`src/rtl/mem_pkg.sv`:
```
// mem_pkg: shared definitions for the memory stage.
// Holds the RV32 load/store width codes, the access FSM state type,
// lane geometry constants and small decode helpers used by mem_stage
// and load_extend.
package mem_pkg;

    // RV32 funct3 width codes for loads and stores
    localparam logic [2:0] F3_B  = 3'b000;
    localparam logic [2:0] F3_H  = 3'b001;
    localparam logic [2:0] F3_W  = 3'b010;
    localparam logic [2:0] F3_BU = 3'b100;
    localparam logic [2:0] F3_HU = 3'b101;

    // Lane geometry of a little-endian 32-bit word
    localparam int BYTE_W = 8;
    localparam int HALF_W = 16;
    localparam int WORD_W = 32;

    // Byte-offset masks that force natural alignment
    localparam logic [1:0] HALF_OFF_MASK = 2'b10;
    localparam logic [1:0] WORD_OFF_MASK = 2'b00;

    // Access FSM states
    typedef enum logic [1:0] {
        IDLE = 2'd0,
        RD   = 2'd1,
        WR   = 2'd2,
        RESP = 2'd3
    } mem_state_t;

    // True for halfword-sized codes (signed or unsigned)
    function automatic logic is_half(input logic [2:0] funct3);
        return (funct3 == F3_H) || (funct3 == F3_HU);
    endfunction

    // True when the width code exists for the given direction
    function automatic logic is_supported(input logic we, input logic [2:0] funct3);
        logic ok;
        ok = (funct3 == F3_B) || (funct3 == F3_H) || (funct3 == F3_W);
        if (!we) begin
            ok = ok || (funct3 == F3_BU) || (funct3 == F3_HU);
        end
        return ok;
    endfunction

    // True when the byte offset breaks natural alignment for the width
    function automatic logic is_misaligned(input logic [2:0] funct3, input logic [1:0] off);
        logic bad;
        bad = 1'b0;
        if (is_half(funct3)) begin
            bad = off[0];
        end else if (funct3 == F3_W) begin
            bad = (off != 2'b00);
        end
        return bad;
    endfunction

    // Byte offset with the low bits cleared to the access's natural alignment
    function automatic logic [1:0] align_off(input logic [2:0] funct3, input logic [1:0] off);
        logic [1:0] res;
        res = off;
        if (is_half(funct3)) begin
            res = off & HALF_OFF_MASK;
        end else if (funct3 == F3_W) begin
            res = off & WORD_OFF_MASK;
        end
        return res;
    endfunction

endpackage

```
`src/rtl/load_extend.sv`:
```
// load_extend: combinational lane select and sign/zero extension of a
// RAM word for LB/LH/LW/LBU/LHU, using the byte offset of the access.
module load_extend
    import mem_pkg::*;
(
    input  logic [2:0]  funct3,
    input  logic [1:0]  byte_off,
    input  logic [31:0] word,
    output logic [31:0] data
);

    logic [BYTE_W-1:0] byte_sel;
    logic [HALF_W-1:0] half_sel;

    // Pick the addressed byte and halfword lanes out of the word
    always_comb begin
        byte_sel = word[7:0];
        case (byte_off)
            2'd0: byte_sel = word[7:0];
            2'd1: byte_sel = word[15:8];
            2'd2: byte_sel = word[23:16];
            2'd3: byte_sel = word[31:24];
            default: byte_sel = word[7:0];
        endcase
        half_sel = byte_off[1] ? word[31:16] : word[15:0];
    end

    // Extend the selected lane to 32 bits according to the width code
    always_comb begin
        data = '0;
        case (funct3)
            F3_B:    data = {{(WORD_W-BYTE_W){byte_sel[BYTE_W-1]}}, byte_sel};
            F3_BU:   data = {{(WORD_W-BYTE_W){1'b0}}, byte_sel};
            F3_H:    data = {{(WORD_W-HALF_W){half_sel[HALF_W-1]}}, half_sel};
            F3_HU:   data = {{(WORD_W-HALF_W){1'b0}}, half_sel};
            F3_W:    data = word;
            default: data = '0;
        endcase
    end

endmodule

```
`src/rtl/mem_stage.sv`:
```
// mem_stage: single-outstanding load/store unit between the execute stage
// and a combinational-read data RAM. Loads take IDLE->RD->RESP, word
// stores IDLE->WR->RESP, byte/half stores do a read-modify-write through
// IDLE->RD->WR->RESP. Faulting requests go straight IDLE->RESP.
// Optional macro MEM_STAGE_MISALIGN_TRAP_EN: when defined, misaligned
// accesses are reported with resp_err and never touch the RAM; when
// undefined, the low address bits are cleared to natural alignment.
module mem_stage
    import mem_pkg::*;
#(
    parameter int ADDR_W = 10,
    parameter int DATA_W = 32
) (
    input  logic              clk,
    input  logic              rstn,
    input  logic              req_valid,
    output logic              req_ready,
    input  logic              req_we,
    input  logic [2:0]        req_funct3,
    input  logic [31:0]       req_addr,
    input  logic [31:0]       req_wdata,
    output logic              resp_valid,
    output logic [31:0]       resp_rdata,
    output logic              resp_err,
    output logic              ram_we,
    output logic [ADDR_W-1:0] ram_addr,
    output logic [DATA_W-1:0] ram_wdata,
    input  logic [DATA_W-1:0] ram_rdata
);

    mem_state_t  state;

    // Request fields captured at accept time
    logic        q_we;
    logic [2:0]  q_funct3;
    logic [1:0]  q_off;
    logic [31:0] q_wdata;

    // Accept-time decode of the incoming request
    logic              req_fault;
    logic [1:0]        acc_off;
    logic [ADDR_W-1:0] acc_word;

    logic [31:0] load_data;
    logic [31:0] merged;

    // Classify the incoming request and derive the word/byte address to use
    always_comb begin
        acc_word = req_addr[ADDR_W+1:2];
`ifdef MEM_STAGE_MISALIGN_TRAP_EN
        req_fault = !is_supported(req_we, req_funct3)
                  || is_misaligned(req_funct3, req_addr[1:0]);
        acc_off   = req_addr[1:0];
`else
        req_fault = !is_supported(req_we, req_funct3);
        acc_off   = align_off(req_funct3, req_addr[1:0]);
`endif
    end

    // Lane select and extension of the word read during RD
    load_extend u_load_extend (
        .funct3   (q_funct3),
        .byte_off (q_off),
        .word     (ram_rdata),
        .data     (load_data)
    );

    // Splice the store byte/halfword into the word read during RD
    always_comb begin
        merged = ram_rdata;
        case (q_funct3)
            F3_B: begin
                case (q_off)
                    2'd0: merged[7:0]   = q_wdata[7:0];
                    2'd1: merged[15:8]  = q_wdata[7:0];
                    2'd2: merged[23:16] = q_wdata[7:0];
                    2'd3: merged[31:24] = q_wdata[7:0];
                    default: merged = ram_rdata;
                endcase
            end
            F3_H: begin
                if (q_off[1]) begin
                    merged[31:16] = q_wdata[15:0];
                end else begin
                    merged[15:0] = q_wdata[15:0];
                end
            end
            default: merged = q_wdata;
        endcase
    end

    // Access FSM with all handshake, response and RAM outputs registered
    always_ff @(posedge clk or negedge rstn) begin
        if (!rstn) begin
            state      <= IDLE;
            req_ready  <= 1'b1;
            resp_valid <= 1'b0;
            resp_err   <= 1'b0;
            resp_rdata <= '0;
            ram_we     <= 1'b0;
            ram_addr   <= '0;
            ram_wdata  <= '0;
            q_we       <= 1'b0;
            q_funct3   <= '0;
            q_off      <= '0;
            q_wdata    <= '0;
        end else begin
            case (state)
                IDLE: begin
                    if (req_valid) begin
                        q_we      <= req_we;
                        q_funct3  <= req_funct3;
                        q_off     <= acc_off;
                        q_wdata   <= req_wdata;
                        req_ready <= 1'b0;
                        if (req_fault) begin
                            resp_valid <= 1'b1;
                            resp_err   <= 1'b1;
                            resp_rdata <= '0;
                            state      <= RESP;
                        end else if (req_we && (req_funct3 == F3_W)) begin
                            ram_addr  <= acc_word;
                            ram_wdata <= req_wdata;
                            ram_we    <= 1'b1;
                            state     <= WR;
                        end else begin
                            ram_addr <= acc_word;
                            state    <= RD;
                        end
                    end
                end
                RD: begin
                    if (q_we) begin
                        ram_wdata <= merged;
                        ram_we    <= 1'b1;
                        state     <= WR;
                    end else begin
                        resp_rdata <= load_data;
                        resp_err   <= 1'b0;
                        resp_valid <= 1'b1;
                        state      <= RESP;
                    end
                end
                WR: begin
                    ram_we     <= 1'b0;
                    resp_rdata <= '0;
                    resp_err   <= 1'b0;
                    resp_valid <= 1'b1;
                    state      <= RESP;
                end
                RESP: begin
                    resp_valid <= 1'b0;
                    resp_err   <= 1'b0;
                    resp_rdata <= '0;
                    req_ready  <= 1'b1;
                    state      <= IDLE;
                end
                default: begin
                    ram_we    <= 1'b0;
                    req_ready <= 1'b1;
                    state     <= IDLE;
                end
            endcase
        end
    end

endmodule

```
`config.mk`:
```
export PLATFORM = ihp-sg13g2
export DESIGN_NAME = mem_stage
export DESIGN_NICKNAME = d
export VERILOG_FILES = /design/src/rtl/mem_pkg.sv /design/src/rtl/load_extend.sv /design/src/rtl/mem_stage.sv
export SDC_FILE = /design/constraint.sdc
export NUM_CORES = 1
export LEC_CHECK = 0
export ABC_CLOCK_PERIOD_IN_PS = 3660
export BUFFER_PORTS_ARGS = -buffer_cell sg13g2_buf_2
export CAP_MARGIN = 20
export CELL_PAD_IN_SITES_DETAIL_PLACEMENT = 0
export CELL_PAD_IN_SITES_GLOBAL_PLACEMENT = 1
export CORE_ASPECT_RATIO = 1.4
export CORE_MARGIN = 20
export CORE_UTILIZATION = 46
export CTS_CLUSTER_DIAMETER = 150
export DETAILED_ROUTE_END_ITERATION = 8
export PLACE_DENSITY = 0.91
export REMOVE_ABC_BUFFERS = 1
export SLEW_MARGIN = 40
export SYNTH_ARGS = -nofsm -noshare
export SYNTH_HDL_FRONTEND = slang
export SYNTH_SLANG_ARGS = --single-unit
```
`constraint.sdc`:
```
create_clock -name clk -period 3.66 [get_ports clk]
set_clock_uncertainty 0.1 [all_clocks]
set_input_delay 0.183 -clock clk [delete_from_list [all_inputs] [get_ports clk]]
set_output_delay 0.183 -clock clk [all_outputs]
set_load 0.01 [all_outputs]
```
`ihp-sg13g2_excerpts/config.mk`:
```
# Some lines of ihp-sg13g2/config.mk
# A value set with ?= is a default, which the design's own settings replace.
export DONT_USE_CELLS += \
sg13g2_lgcp_1 \
sg13g2_sighold \
sg13g2_slgcp_1 \
sg13g2_dfrbp_2
export MIN_ROUTING_LAYER    ?= Metal2
export MAX_ROUTING_LAYER    ?= Metal5
```
`ihp-sg13g2_excerpts/tech.lef`:
```
# Some lines of ihp-sg13g2/lef/sg13g2_tech.lef
LAYER Metal1
  TYPE ROUTING ;
  DIRECTION HORIZONTAL ;
  PITCH 0.42 ;
  WIDTH 0.16 ;
END Metal1
LAYER Metal2
  TYPE ROUTING ;
  DIRECTION VERTICAL ;
  PITCH 0.48 ;
  WIDTH 0.20 ;
END Metal2
LAYER Metal3
  TYPE ROUTING ;
  DIRECTION HORIZONTAL ;
  PITCH 0.42 ;
  WIDTH 0.20 ;
END Metal3
LAYER Metal4
  TYPE ROUTING ;
  DIRECTION VERTICAL ;
  PITCH 0.48 ;
  WIDTH 0.20 ;
END Metal4
LAYER Metal5
  TYPE ROUTING ;
  DIRECTION HORIZONTAL ;
  PITCH 0.42 ;
  WIDTH 0.20 ;
END Metal5
# Some lines of ihp-sg13g2/lef/sg13g2_stdcell.lef
SITE CoreSite
  CLASS CORE ;
  SIZE 0.48 BY 3.78 ;
END CoreSite
```
`ihp-sg13g2_excerpts/setRC.tcl`:
```
# Some lines of ihp-sg13g2/setRC.tcl
# kohm/um and pF/um, for estimates until the routed wires are extracted.
set_layer_rc -layer Metal2 -resistance 2.53519E-03 -capacitance 1.69121E-04
set_layer_rc -layer Metal3 -resistance 1.54329E-03 -capacitance 1.82832E-04
set_layer_rc -layer Metal4 -resistance 6.31424E-04 -capacitance 1.66454E-04
set_layer_rc -layer Metal5 -resistance 6.84051E-04 -capacitance 8.57431E-05
set_wire_rc -signal -resistance 2.07259E-03 -capacitance 1.73072E-04
set_wire_rc -clock -resistance 2.48603E-03 -capacitance 1.44812E-04
```
`ihp-sg13g2_excerpts/cells.lib`:
```
/* An excerpt, not the whole library; the values are those that the flow read. Cells: for some kinds
   of gate, the type with the most total area after synthesis of run 1. It also covers part of the
   worst setup path after layout of run 1. Some of that path's arcs have their delay table, with
   only the index points near the path's slews and loads. Of an arc's conditions, only those that
   set its delay on the path are kept. Everything else is left out. */
/* ihp-sg13g2/lib/sg13g2_stdcell_typ_1p20V_25C.lib */
library (sg13g2_stdcell_typ_1p20V_25C) {
  delay_model : table_lookup;
  capacitive_load_unit (1,pf);
  leakage_power_unit : "1pW";
  time_unit : "1ns";
  voltage_unit : "1V";
  nom_temperature : 25;
  nom_voltage : 1.2;
  operating_conditions (sg13g2_stdcell_typ_1p20V_25C) {
    process : 1;
    temperature : 25;
    voltage : 1.2;
  }
  lu_table_template (TIMING_DELAY_7x7ds1) {
    variable_1 : input_net_transition;
    variable_2 : total_output_net_capacitance;
  }
  cell (sg13g2_a21o_1) {
    area : 12.7008;
    pin (X) {
      direction : "output";
      function : "((A1*A2)+B1)";
      max_capacitance : 0.3;
      timing () {
        related_pin : "A2";
        timing_sense : positive_unate;
        timing_type : combinational;
        when : "!B1";
        cell_rise (TIMING_DELAY_7x7ds1) {
          index_1 ("0.0186, 0.0966, 0.174, 0.3294");
          index_2 ("0.001, 0.0234");
          values ( \
            "0.0846909, 0.155278", \
            "0.117911, 0.188922", \
            "0.142171, 0.214277", \
            "0.17877, 0.252846" \
          );
        }
      }
    }
    pin (A1) {
      direction : "input";
      capacitance : 0.00271758;
      rise_capacitance : 0.00270998;
      fall_capacitance : 0.00272519;
    }
    pin (A2) {
      direction : "input";
      capacitance : 0.00280734;
      rise_capacitance : 0.00285139;
      fall_capacitance : 0.00276328;
    }
    pin (B1) {
      direction : "input";
      capacitance : 0.00263163;
      rise_capacitance : 0.00269596;
      fall_capacitance : 0.00256731;
    }
  }
  cell (sg13g2_a22oi_1) {
    area : 10.8486;
    cell_leakage_power : 138.865;
    pin (Y) {
      direction : "output";
      function : "!((A1*A2)+(B1*B2))";
      max_capacitance : 0.3;
    }
    pin (A1) {
      direction : "input";
      capacitance : 0.00310361;
      rise_capacitance : 0.00308057;
      fall_capacitance : 0.00312665;
    }
    pin (A2) {
      direction : "input";
      capacitance : 0.00309569;
      rise_capacitance : 0.00314706;
      fall_capacitance : 0.00304433;
    }
    pin (B1) {
      direction : "input";
      capacitance : 0.00303787;
      rise_capacitance : 0.00317505;
      fall_capacitance : 0.0029007;
    }
    pin (B2) {
      direction : "input";
      capacitance : 0.00301539;
      rise_capacitance : 0.00307879;
      fall_capacitance : 0.002952;
    }
  }
  cell (sg13g2_and3_1) {
    area : 12.7008;
    pin (X) {
      direction : "output";
      function : "(A*B*C)";
      max_capacitance : 0.3;
      timing () {
        related_pin : "A";
        timing_sense : positive_unate;
        timing_type : combinational;
        cell_fall (TIMING_DELAY_7x7ds1) {
          index_1 ("0.0186, 0.0966, 0.174");
          index_2 ("0.001, 0.0234");
          values ( \
            "0.0603311, 0.11736", \
            "0.0950463, 0.153547", \
            "0.117302, 0.177467" \
          );
        }
      }
    }
    pin (A) {
      direction : "input";
      capacitance : 0.00253572;
      rise_capacitance : 0.0025286;
      fall_capacitance : 0.00254283;
    }
    pin (B) {
      direction : "input";
      capacitance : 0.00251441;
      rise_capacitance : 0.00255653;
      fall_capacitance : 0.00247229;
    }
    pin (C) {
      direction : "input";
      capacitance : 0.00252248;
      rise_capacitance : 0.00257661;
      fall_capacitance : 0.00246835;
    }
  }
  cell (sg13g2_buf_1) {
    area : 7.2576;
    pin (X) {
      direction : "output";
      function : "A";
      max_capacitance : 0.3;
      timing () {
        related_pin : "A";
        timing_sense : positive_unate;
        timing_type : combinational;
        cell_rise (TIMING_DELAY_7x7ds1) {
          index_1 ("0.0186, 0.0966, 0.174, 0.3294, 0.6408");
          index_2 ("0.0234, 0.039");
          values ( \
            "0.115315, 0.158891", \
            "0.149228, 0.192875", \
            "0.170779, 0.214343", \
            "0.202704, 0.246186", \
            "0.249008, 0.292117" \
          );
        }
      }
    }
    pin (A) {
      direction : "input";
      capacitance : 0.00226339;
      rise_capacitance : 0.00229273;
      fall_capacitance : 0.00223405;
    }
  }
  cell (sg13g2_dfrbpq_1) {
    area : 48.9888;
    cell_leakage_power : 510.516;
    pin (Q) {
      direction : "output";
      function : "IQ";
      max_capacitance : 0.3;
      timing () {
        related_pin : "CLK";
        timing_sense : non_unate;
        timing_type : rising_edge;
        cell_rise (TIMING_DELAY_7x7ds1) {
          index_1 ("0.0186, 0.0966");
          index_2 ("0.001, 0.0234");
          values ( \
            "0.156312, 0.221556", \
            "0.193883, 0.259702" \
          );
        }
      }
    }
    pin (CLK) {
      direction : "input";
      capacitance : 0.00276968;
      rise_capacitance : 0.00296935;
      fall_capacitance : 0.00253673;
    }
    pin (D) {
      direction : "input";
      capacitance : 0.00141962;
      rise_capacitance : 0.00140953;
      fall_capacitance : 0.00142972;
    }
    pin (RESET_B) {
      direction : "input";
      capacitance : 0.00508666;
      rise_capacitance : 0.00509659;
      fall_capacitance : 0.00507838;
    }
    ff (IQ,IQN) {
      clear : "RESET_B'";
      clocked_on : "CLK";
      next_state : "D";
    }
  }
  cell (sg13g2_mux2_1) {
    area : 18.144;
    cell_leakage_power : 246.339;
    pin (X) {
      direction : "output";
      function : "(!S*A0)+(S*A1)";
      max_capacitance : 0.3;
    }
    pin (A0) {
      direction : "input";
      capacitance : 0.00278055;
      rise_capacitance : 0.00282301;
      fall_capacitance : 0.00273808;
    }
    pin (A1) {
      direction : "input";
      capacitance : 0.00288461;
      rise_capacitance : 0.0029269;
      fall_capacitance : 0.00284232;
    }
    pin (S) {
      direction : "input";
      capacitance : 0.00505031;
      rise_capacitance : 0.00509659;
      fall_capacitance : 0.00500403;
    }
  }
  cell (sg13g2_nor2b_1) {
    area : 9.072;
    pin (Y) {
      direction : "output";
      function : "!(A+!B_N)";
      max_capacitance : 0.3;
      timing () {
        related_pin : "A";
        timing_sense : negative_unate;
        timing_type : combinational;
        cell_fall (TIMING_DELAY_7x7ds1) {
          index_1 ("0.0966, 0.174, 0.3294");
          index_2 ("0.001, 0.0234, 0.039");
          values ( \
            "0.0430792, 0.119788, 0.157283", \
            "0.0544813, 0.15415, 0.198173", \
            "0.0687593, 0.205549, 0.262289" \
          );
        }
      }
    }
    pin (A) {
      direction : "input";
      capacitance : 0.00292348;
      rise_capacitance : 0.00299738;
      fall_capacitance : 0.00284958;
    }
    pin (B_N) {
      direction : "input";
      capacitance : 0.00226593;
      rise_capacitance : 0.00229613;
      fall_capacitance : 0.00223574;
    }
  }
  cell (sg13g2_nor3_1) {
    area : 9.072;
    pin (Y) {
      direction : "output";
      function : "!(A+B+C)";
      max_capacitance : 0.3;
      timing () {
        related_pin : "B";
        timing_sense : negative_unate;
        timing_type : combinational;
        cell_rise (TIMING_DELAY_7x7ds1) {
          index_1 ("0.0186, 0.0966, 0.174");
          index_2 ("0.039, 0.0648");
          values ( \
            "0.406929, 0.632144", \
            "0.436026, 0.66196", \
            "0.462346, 0.688677" \
          );
        }
      }
    }
    pin (A) {
      direction : "input";
      capacitance : 0.00301098;
      rise_capacitance : 0.00297013;
      fall_capacitance : 0.00305182;
    }
    pin (B) {
      direction : "input";
      capacitance : 0.00302226;
      rise_capacitance : 0.00301265;
      fall_capacitance : 0.00303188;
    }
    pin (C) {
      direction : "input";
      capacitance : 0.00289876;
      rise_capacitance : 0.00297618;
      fall_capacitance : 0.00282134;
    }
  }
}
```
# Use of the excerpt's cells after synthesis of run 1
# cell_type count area_um2
set synth_cells_by_type {}
lappend synth_cells_by_type {dfrbpq_1 118 5780.7}
lappend synth_cells_by_type {mux2_1 95 1723.7}
lappend synth_cells_by_type {a22oi_1 56 607.5}
lappend synth_cells_by_type {a21o_1 15 190.5}
lappend synth_cells_by_type {buf_1 13 94.3}
lappend synth_cells_by_type {and3_1 5 63.5}
lappend synth_cells_by_type {nor3_1 7 63.5}
lappend synth_cells_by_type {nor2b_1 4 36.3}
lappend synth_cells_by_type {{other types (25)} 257 2503.9}
lappend synth_cells_by_type {total 570 11063.9}

# Worst setup path after layout of run 1, arc by arc
# With extracted wires. A load is pins plus wire; the timer also models wire resistance, so a delay can differ from the table's value at that load.
dict set report layout_path_start {
  kind {register -> register}
  launch_clock_arrival_ns 0.3648
}
# cell_type pins edges input_wire_delay_ns input_slew_ns fanout load_pF cell_delay_ns t_out_ns
set layout_arcs {}
lappend layout_arcs {dfrbpq_1 CLK->Q rise->rise 0.0000 0.0225 3 0.0152 0.1996 0.5644}
lappend layout_arcs {buf_1 A->X rise->rise 0.0002 0.0702 8 0.0299 0.1557 0.7203}
lappend layout_arcs {nor2b_1 A->Y rise->fall 0.0003 0.1278 3 0.0105 0.0839 0.8045}
lappend layout_arcs {and3_1 A->X fall->fall 0.0001 0.0587 1 0.0056 0.0901 0.8946}
lappend layout_arcs {nor3_1 B->Y fall->rise 0.0001 0.0293 8 0.0457 0.4686 1.3632}
lappend layout_arcs {buf_1 A->X rise->rise 0.0002 0.5863 8 0.0379 0.2806 1.6441}
lappend layout_arcs {buf_1 A->X rise->rise 0.0008 0.1621 6 0.0330 0.1936 1.8385}
lappend layout_arcs {buf_1 A->X rise->rise 0.0007 0.1406 8 0.0339 0.1907 2.0299}
lappend layout_arcs {a21o_1 A2->X rise->rise 0.0003 0.1440 1 0.0049 0.1452 2.1754}
dict set report layout_path_end {
  arrival_time_ns 2.1754
  required_ns 3.8090
  slack_ns 1.6336
}

==> results of run 1 <==
## critical path: stages (launching register included)
cell      delay (ns)
dfrbpq_1        0.20
buf_1           0.16
nor2b_1         0.08
and3_1          0.09
nor3_1          0.47
buf_1           0.28
buf_1           0.19
buf_1           0.19
a21o_1          0.15
## cell type report
class,instances,area share
repair buffers,300,0.208
multi-input cells,387,0.301
clock buffers,49,0.0992
flip-flops and latches,118,0.381
clock inverters,10,0.00359
inverters,17,0.00670
## Yosys cell counts (all sizes together)
| library cell | n | area [µm²] |
|---|---|---|
| nand2b | 4 | 41.7 |
| nor3 | 9 | 96.2 |
| a22oi | 56 | 608 |
| nor2b | 5 | 49.0 |
| and3 | 5 | 63.5 |
| dfrbpq | 118 | 5780 |
| and4 | 2 | 29.0 |
| o21ai | 47 | 426 |
| a221oi | 9 | 131 |
| a21o | 15 | 191 |
| or2 | 9 | 81.6 |
| a21oi | 42 | 392 |
| buf | 48 | 619 |
| inv | 17 | 102 |
| mux4 | 1 | 38.1 |
| nand3b | 2 | 25.4 |
| nor2 | 30 | 221 |
| nor4 | 1 | 21.8 |
| and2 | 8 | 72.6 |
| mux2 | 95 | 1720 |
| nand2 | 41 | 298 |
| nand3 | 6 | 54.4 |
## report_power, final
part | switching, mW | internal, mW
registers | 0.262 | 2.52
clock network | 0.535 | 1.30
logic | 0.960 | 0.899
## metal layers
metal	vias to the layer above	track usage
Metal1	2770	-
Metal5	-	0
Metal4	0	0.00486
Metal3	268	0.147
Metal2	2821	0.287
## kinds of logic after synthesis
logic type,share of synthesized area
AND/OR/NAND/NOR,0.0953
buffers and inverters,0.0651
multiplexers,0.159
AO/OA/AOI/OAI,0.158
flip-flops,0.522
## final timing paths
| kind | endpoint | slack (ns) | cells after the start | start |
|---|---|---|---|---|
| worst max-delay path | resp_rdata[13] | 1.63 | 8 | state[0] |
| worst min-delay path | resp_rdata[12] | 0.04 | 4 | ram_rdata[12] |
| worst max register to register | resp_rdata[13] | 1.63 | 8 | state[0] |
| worst min register to register | q_wdata[24] | 0.19 | 2 | q_wdata[24] |
| max in group asynchronous | ram_wdata[23] | 2.13 | 6 | rstn |
| min in group asynchronous | resp_rdata[0] | 0.33 | 2 | rstn |
## flip-flops by register name (all words and copies together) (netlist names)
| signal | flops |
|---|---|
| q_funct3 | 3 |
| q_off | 2 |
| q_wdata | 32 |
| q_we | 1 |
| ram_addr | 10 |
| ram_wdata | 32 |
| ram_we | 1 |
| req_ready | 1 |
| resp_err | 1 |
| resp_rdata | 32 |
| resp_valid | 1 |
| state | 2 |
## through the flow
| stage | utilization | setup slack [ns] |
|---|---|---|
| global placement | 0.533 | 1.78 |
| CTS | 0.653 | 1.67 |
| floorplan | - | 1.47 |
| global route | 0.653 | 1.47 |
| finish | 0.653 | 1.63 |
| detailed placement | 0.533 | 1.67 |
## what timing repair did
item	in CTS	in global routing
hold endpoints to repair	80	0
hold buffers	75	0
setup endpoints to repair	0	0
==> results_dict.tcl, run 1 <==
set metrics [dict create \
    cts.sinks 118 \
    finalSetupViolations 0 \
    crit_fanout 8 \
    path_class "reg2reg" \
    fillers 1072 \
    die_w_um 171 \
    layout_worst_path_cycle_share 0.554 \
    final_common_cell "buf_2" \
    grt_max_degree 17 \
    crit_required_ns 3.81 \
    port-buffer-count 160 \
    initial_core_util 0.477 \
    yosys.cell_types.count 33 \
    synth-seq-cells 118 \
    overflow 0 \
    cts_setup_buffers 0 \
    hold_slack_ns 0.0445 \
    violations "fanout limit" \
    vias 5859 \
    gp_congestion 0.563 \
    tap_cells 0 \
    layout.nets 976 \
    hpwl_um 22600 \
    p_total_mw 6.48 \
    seq_area_um2 5780 \
    synthCells 570 \
    insertedDiodeCount 0 \
    status "finished, violations left" \
    clk_pin_slew_ns 0.02 \
    synth_area_um2 11100 \
    postCtsResizedCells 0 \
    drv_fanout 1 \
    syn_avg_cell_area_um2 19.4 \
    fp-row-count 47 \
    placed_area_um2 12400 \
    wl_metal4_um 1630 \
    placedCellCount 747 \
    drc 0 \
    grt_pass1_vias 5866 \
    dieArea_um2 38200 \
    vias_per_cell 6.65 \
    cts_tree "built" \
    synth_warnings 1 \
    first_pass_iters 5 \
    worst-slew-pin-transition_ns 0.768 \
    ys_seq_area_frac 0.522 \
    highest_layer "Metal4" \
    p_per_area_nw_per_um2 427 \
    hold_viol_final 0 \
    worstPathArrival_ns 2.18 \
    endpoint_kind "flop" \
    drv_cap 0 \
    die_h_um 224 \
    ant_nets 0 \
    numCtsBuffers 49 \
    clock_latency_ns 0.37 \
    fin_cells 881 \
    wl_um 30300 \
    ios 181 \
    rsz0062_at_grt "no" \
    period_minus_slack_ns 2.03 \
    report.final.slew_viol_count 0 \
    multiInputGateArea_um2 4570 \
    fin_tns_setup_ns 0 \
    clock.fmax_ghz 0.493 \
    root_buffer "buf_8" \
    grt_pass1_wl_um 45000 \
    p_leak_nw 645 \
    grt_usage 0.106 \
    htreeDepth 5 \
    drive_gt1_frac 0.251 \
    mostFrequentLayoutCells "161 x buf_2, 118 x dfrbpq_1, 95 x mux2_1" \
    ir_drop_mv 18.7 \
    wl_metal3_um 12200 \
    fin_area_um2 15200 \
    antenna_found_initial 0 \
    wl_per_cell_um 34.4 \
    drt_iter0_drc 370 \
    synthToLayoutAreaGrowth_pct 37.0 \
    holdCritPathClass "in2reg" \
    slew_headroom 0.694 \
    wl_metal2_um 16500 \
    core_area_um2 23200 \
    max-clock-path-buffers 3 \
    startpoint_type "flop" \
]
(Power assumes the default switching activity.)
==> run 2, diff against run 1 <==
ABC_CLOCK_PERIOD_IN_PS = 1800   (was 3660)
CORE_UTILIZATION = 39   (was 46)
PLACE_DENSITY = 0.82   (was 0.91)
clock period = 1.8 ns   (was 3.66 ns; I/O delays follow)
==> results_dict.tcl, run 2 (synthesis results as in run 1) <==
set metrics [dict create \
    status "finished, violations left" \
    violations "fanout limit" \
    placed_area_um2 12500 \
    clock.fmax_ghz 0.595 \
    vias 5870 \
    finalSetupViolations 0 \
    hold_viol_final 0 \
    synthToLayoutAreaGrowth_pct 39.5 \
    p_leak_nw 918 \
    cts.sinks 118 \
    worst-slew-pin-transition_ns 0.435 \
    crit_fanout 8 \
    drv_cap 0 \
    multiInputGateArea_um2 4580 \
    dieArea_um2 43600 \
    slowest_delay_ns 0.37 \
    critPathBufInv 3 \
    layout_worst_path_cycle_share 0.933 \
    setup_ws_ns 0.121 \
    ios 181 \
    holdCritPathClass "in2reg" \
    crit_path_top_delay_cell "dlygate4sd3_1" \
    fillers 1476 \
    drt_iter0_drc 376 \
    numCtsBuffers 49 \
    slew_headroom 0.827 \
    wl_metal3_um 11600 \
    core_area_um2 27900 \
    path_class "reg2reg" \
    mostFrequentLayoutCells "166 x buf_2, 118 x dfrbpq_1, 95 x mux2_1" \
    wl_metal2_um 16600 \
    clock_latency_ns 0.36 \
    largestRegisters "q_wdata (32), ram_wdata (32), resp_rdata (32)" \
    cpMostUsedCell "o21ai_1" \
    grt_pass1_wl_um 44300 \
    insertedDiodeCount 0 \
    drc 0 \
    first_pass_iters 5 \
    report.final.slew_viol_count 0 \
    cts_tree "built" \
    die_w_um 182 \
    drive_gt1_frac 0.255 \
    root_buffer "buf_8" \
    wl_um 29800 \
    htreeDepth 5 \
    clk_pin_slew_ns 0.02 \
    ant_nets 0 \
    endpoint_kind "flop" \
    startpoint_type "flop" \
    grt_pass1_vias 5888 \
    wl_per_cell_um 33.0 \
    vias_per_cell 6.50 \
    highest_layer "Metal4" \
    overflow 0 \
    wl_metal4_um 1560 \
    critPathTopFamily "buffers and inverters" \
    p_per_area_nw_per_um2 852 \
    ir_drop_mv 10.5 \
    period_minus_slack_ns 1.68 \
    worstPathArrival_ns 1.83 \
    crit_chain "buf_2 -> buf_1 -> mux2_1 -> o21ai_1 -> o21ai_1 -> dlygate4sd3_1" \
    drv_fanout 1 \
    grt_usage 0.0903 \
    initial_core_util 0.396 \
    rsz0062_at_grt "no" \
    max-clock-path-buffers 3 \
    seq_area_um2 5780 \
    hpwl_um 23200 \
    port-buffer-count 160 \
    fp-row-count 52 \
    antenna_found_initial 0 \
    final_common_cell "buf_2" \
    crit_required_ns 1.95 \
    die_h_um 239 \
    cts_setup_buffers 0 \
    tap_cells 0 \
    grt_max_degree 17 \
    layout.nets 998 \
    gp_congestion 0.563 \
    pre_cts_ws_ns 0.304 \
    fin_area_um2 15400 \
]
[run 2: timing repair]
action / 4_1_cts / 5_1_grt
hold endpoints to repair: 117 / 0
setup endpoints to repair: 0 / 2
resized for setup: 0 / 4
hold buffers: 85 / 0
[run 2: where the power goes]
part / switching (mW) / internal (mW)
clock network: 1.05 / 2.64
registers: 0.505 / 5.12
logic: 1.94 / 1.89
total: 3.49 / 9.66
[run 2: layer usage]
| layer | vias up | global-route usage |
|---|---|---|
| Metal1 | 2814 | - |
| Metal2 | 2808 | 0.252 |
| Metal3 | 248 | 0.122 |
| Metal4 | 0 | 0.00255 |
| Metal5 | - | 0 |
[run 2: final timing paths]
kind | start | to | slack, ns | depth (start not counted)
worst max-delay path | q_off[1] | resp_rdata[6] | 0.12 | 6
worst min-delay path | req_addr[7] | ram_addr[5] | 0.18 | 3
worst max register to register | q_off[1] | resp_rdata[6] | 0.12 | 6
worst min register to register | resp_rdata[4] | resp_rdata[4] | 0.19 | 2
max in group asynchronous | rstn | q_wdata[17] | 0.76 | 4
min in group asynchronous | rstn | q_wdata[26] | 0.24 | 2
[run 2: through the flow]
step	std cells	power [mW]	util	TNS, ns	hold WS, ns
final	903	13.1	0.553	0	0.183
after global routing	903	13.7	0.553	0	0.157
after CTS	903	13.2	0.552	0	0.161
after detailed placement	759	9.29	0.447	0	0.165
after global placement	759	9.15	0.447	0	0.168
after floorplan	522	7.74	-	-17.59	0.0870
[run 2: worst register-to-register path: stages, from the launching register on]
cell           delay, ns
dfrbpq_1            0.28
buf_2               0.20
buf_1               0.22
mux2_1              0.22
o21ai_1             0.10
o21ai_1             0.07
dlygate4sd3_1       0.37
[run 2: area by class of cell]
type | instances | area share
sequential | 118 | 0.375
clock inverter | 10 | 0.00353
timing repair buffer | 322 | 0.221
inverter | 17 | 0.00658
multi-input combinational | 387 | 0.296
clock buffer | 49 | 0.0975
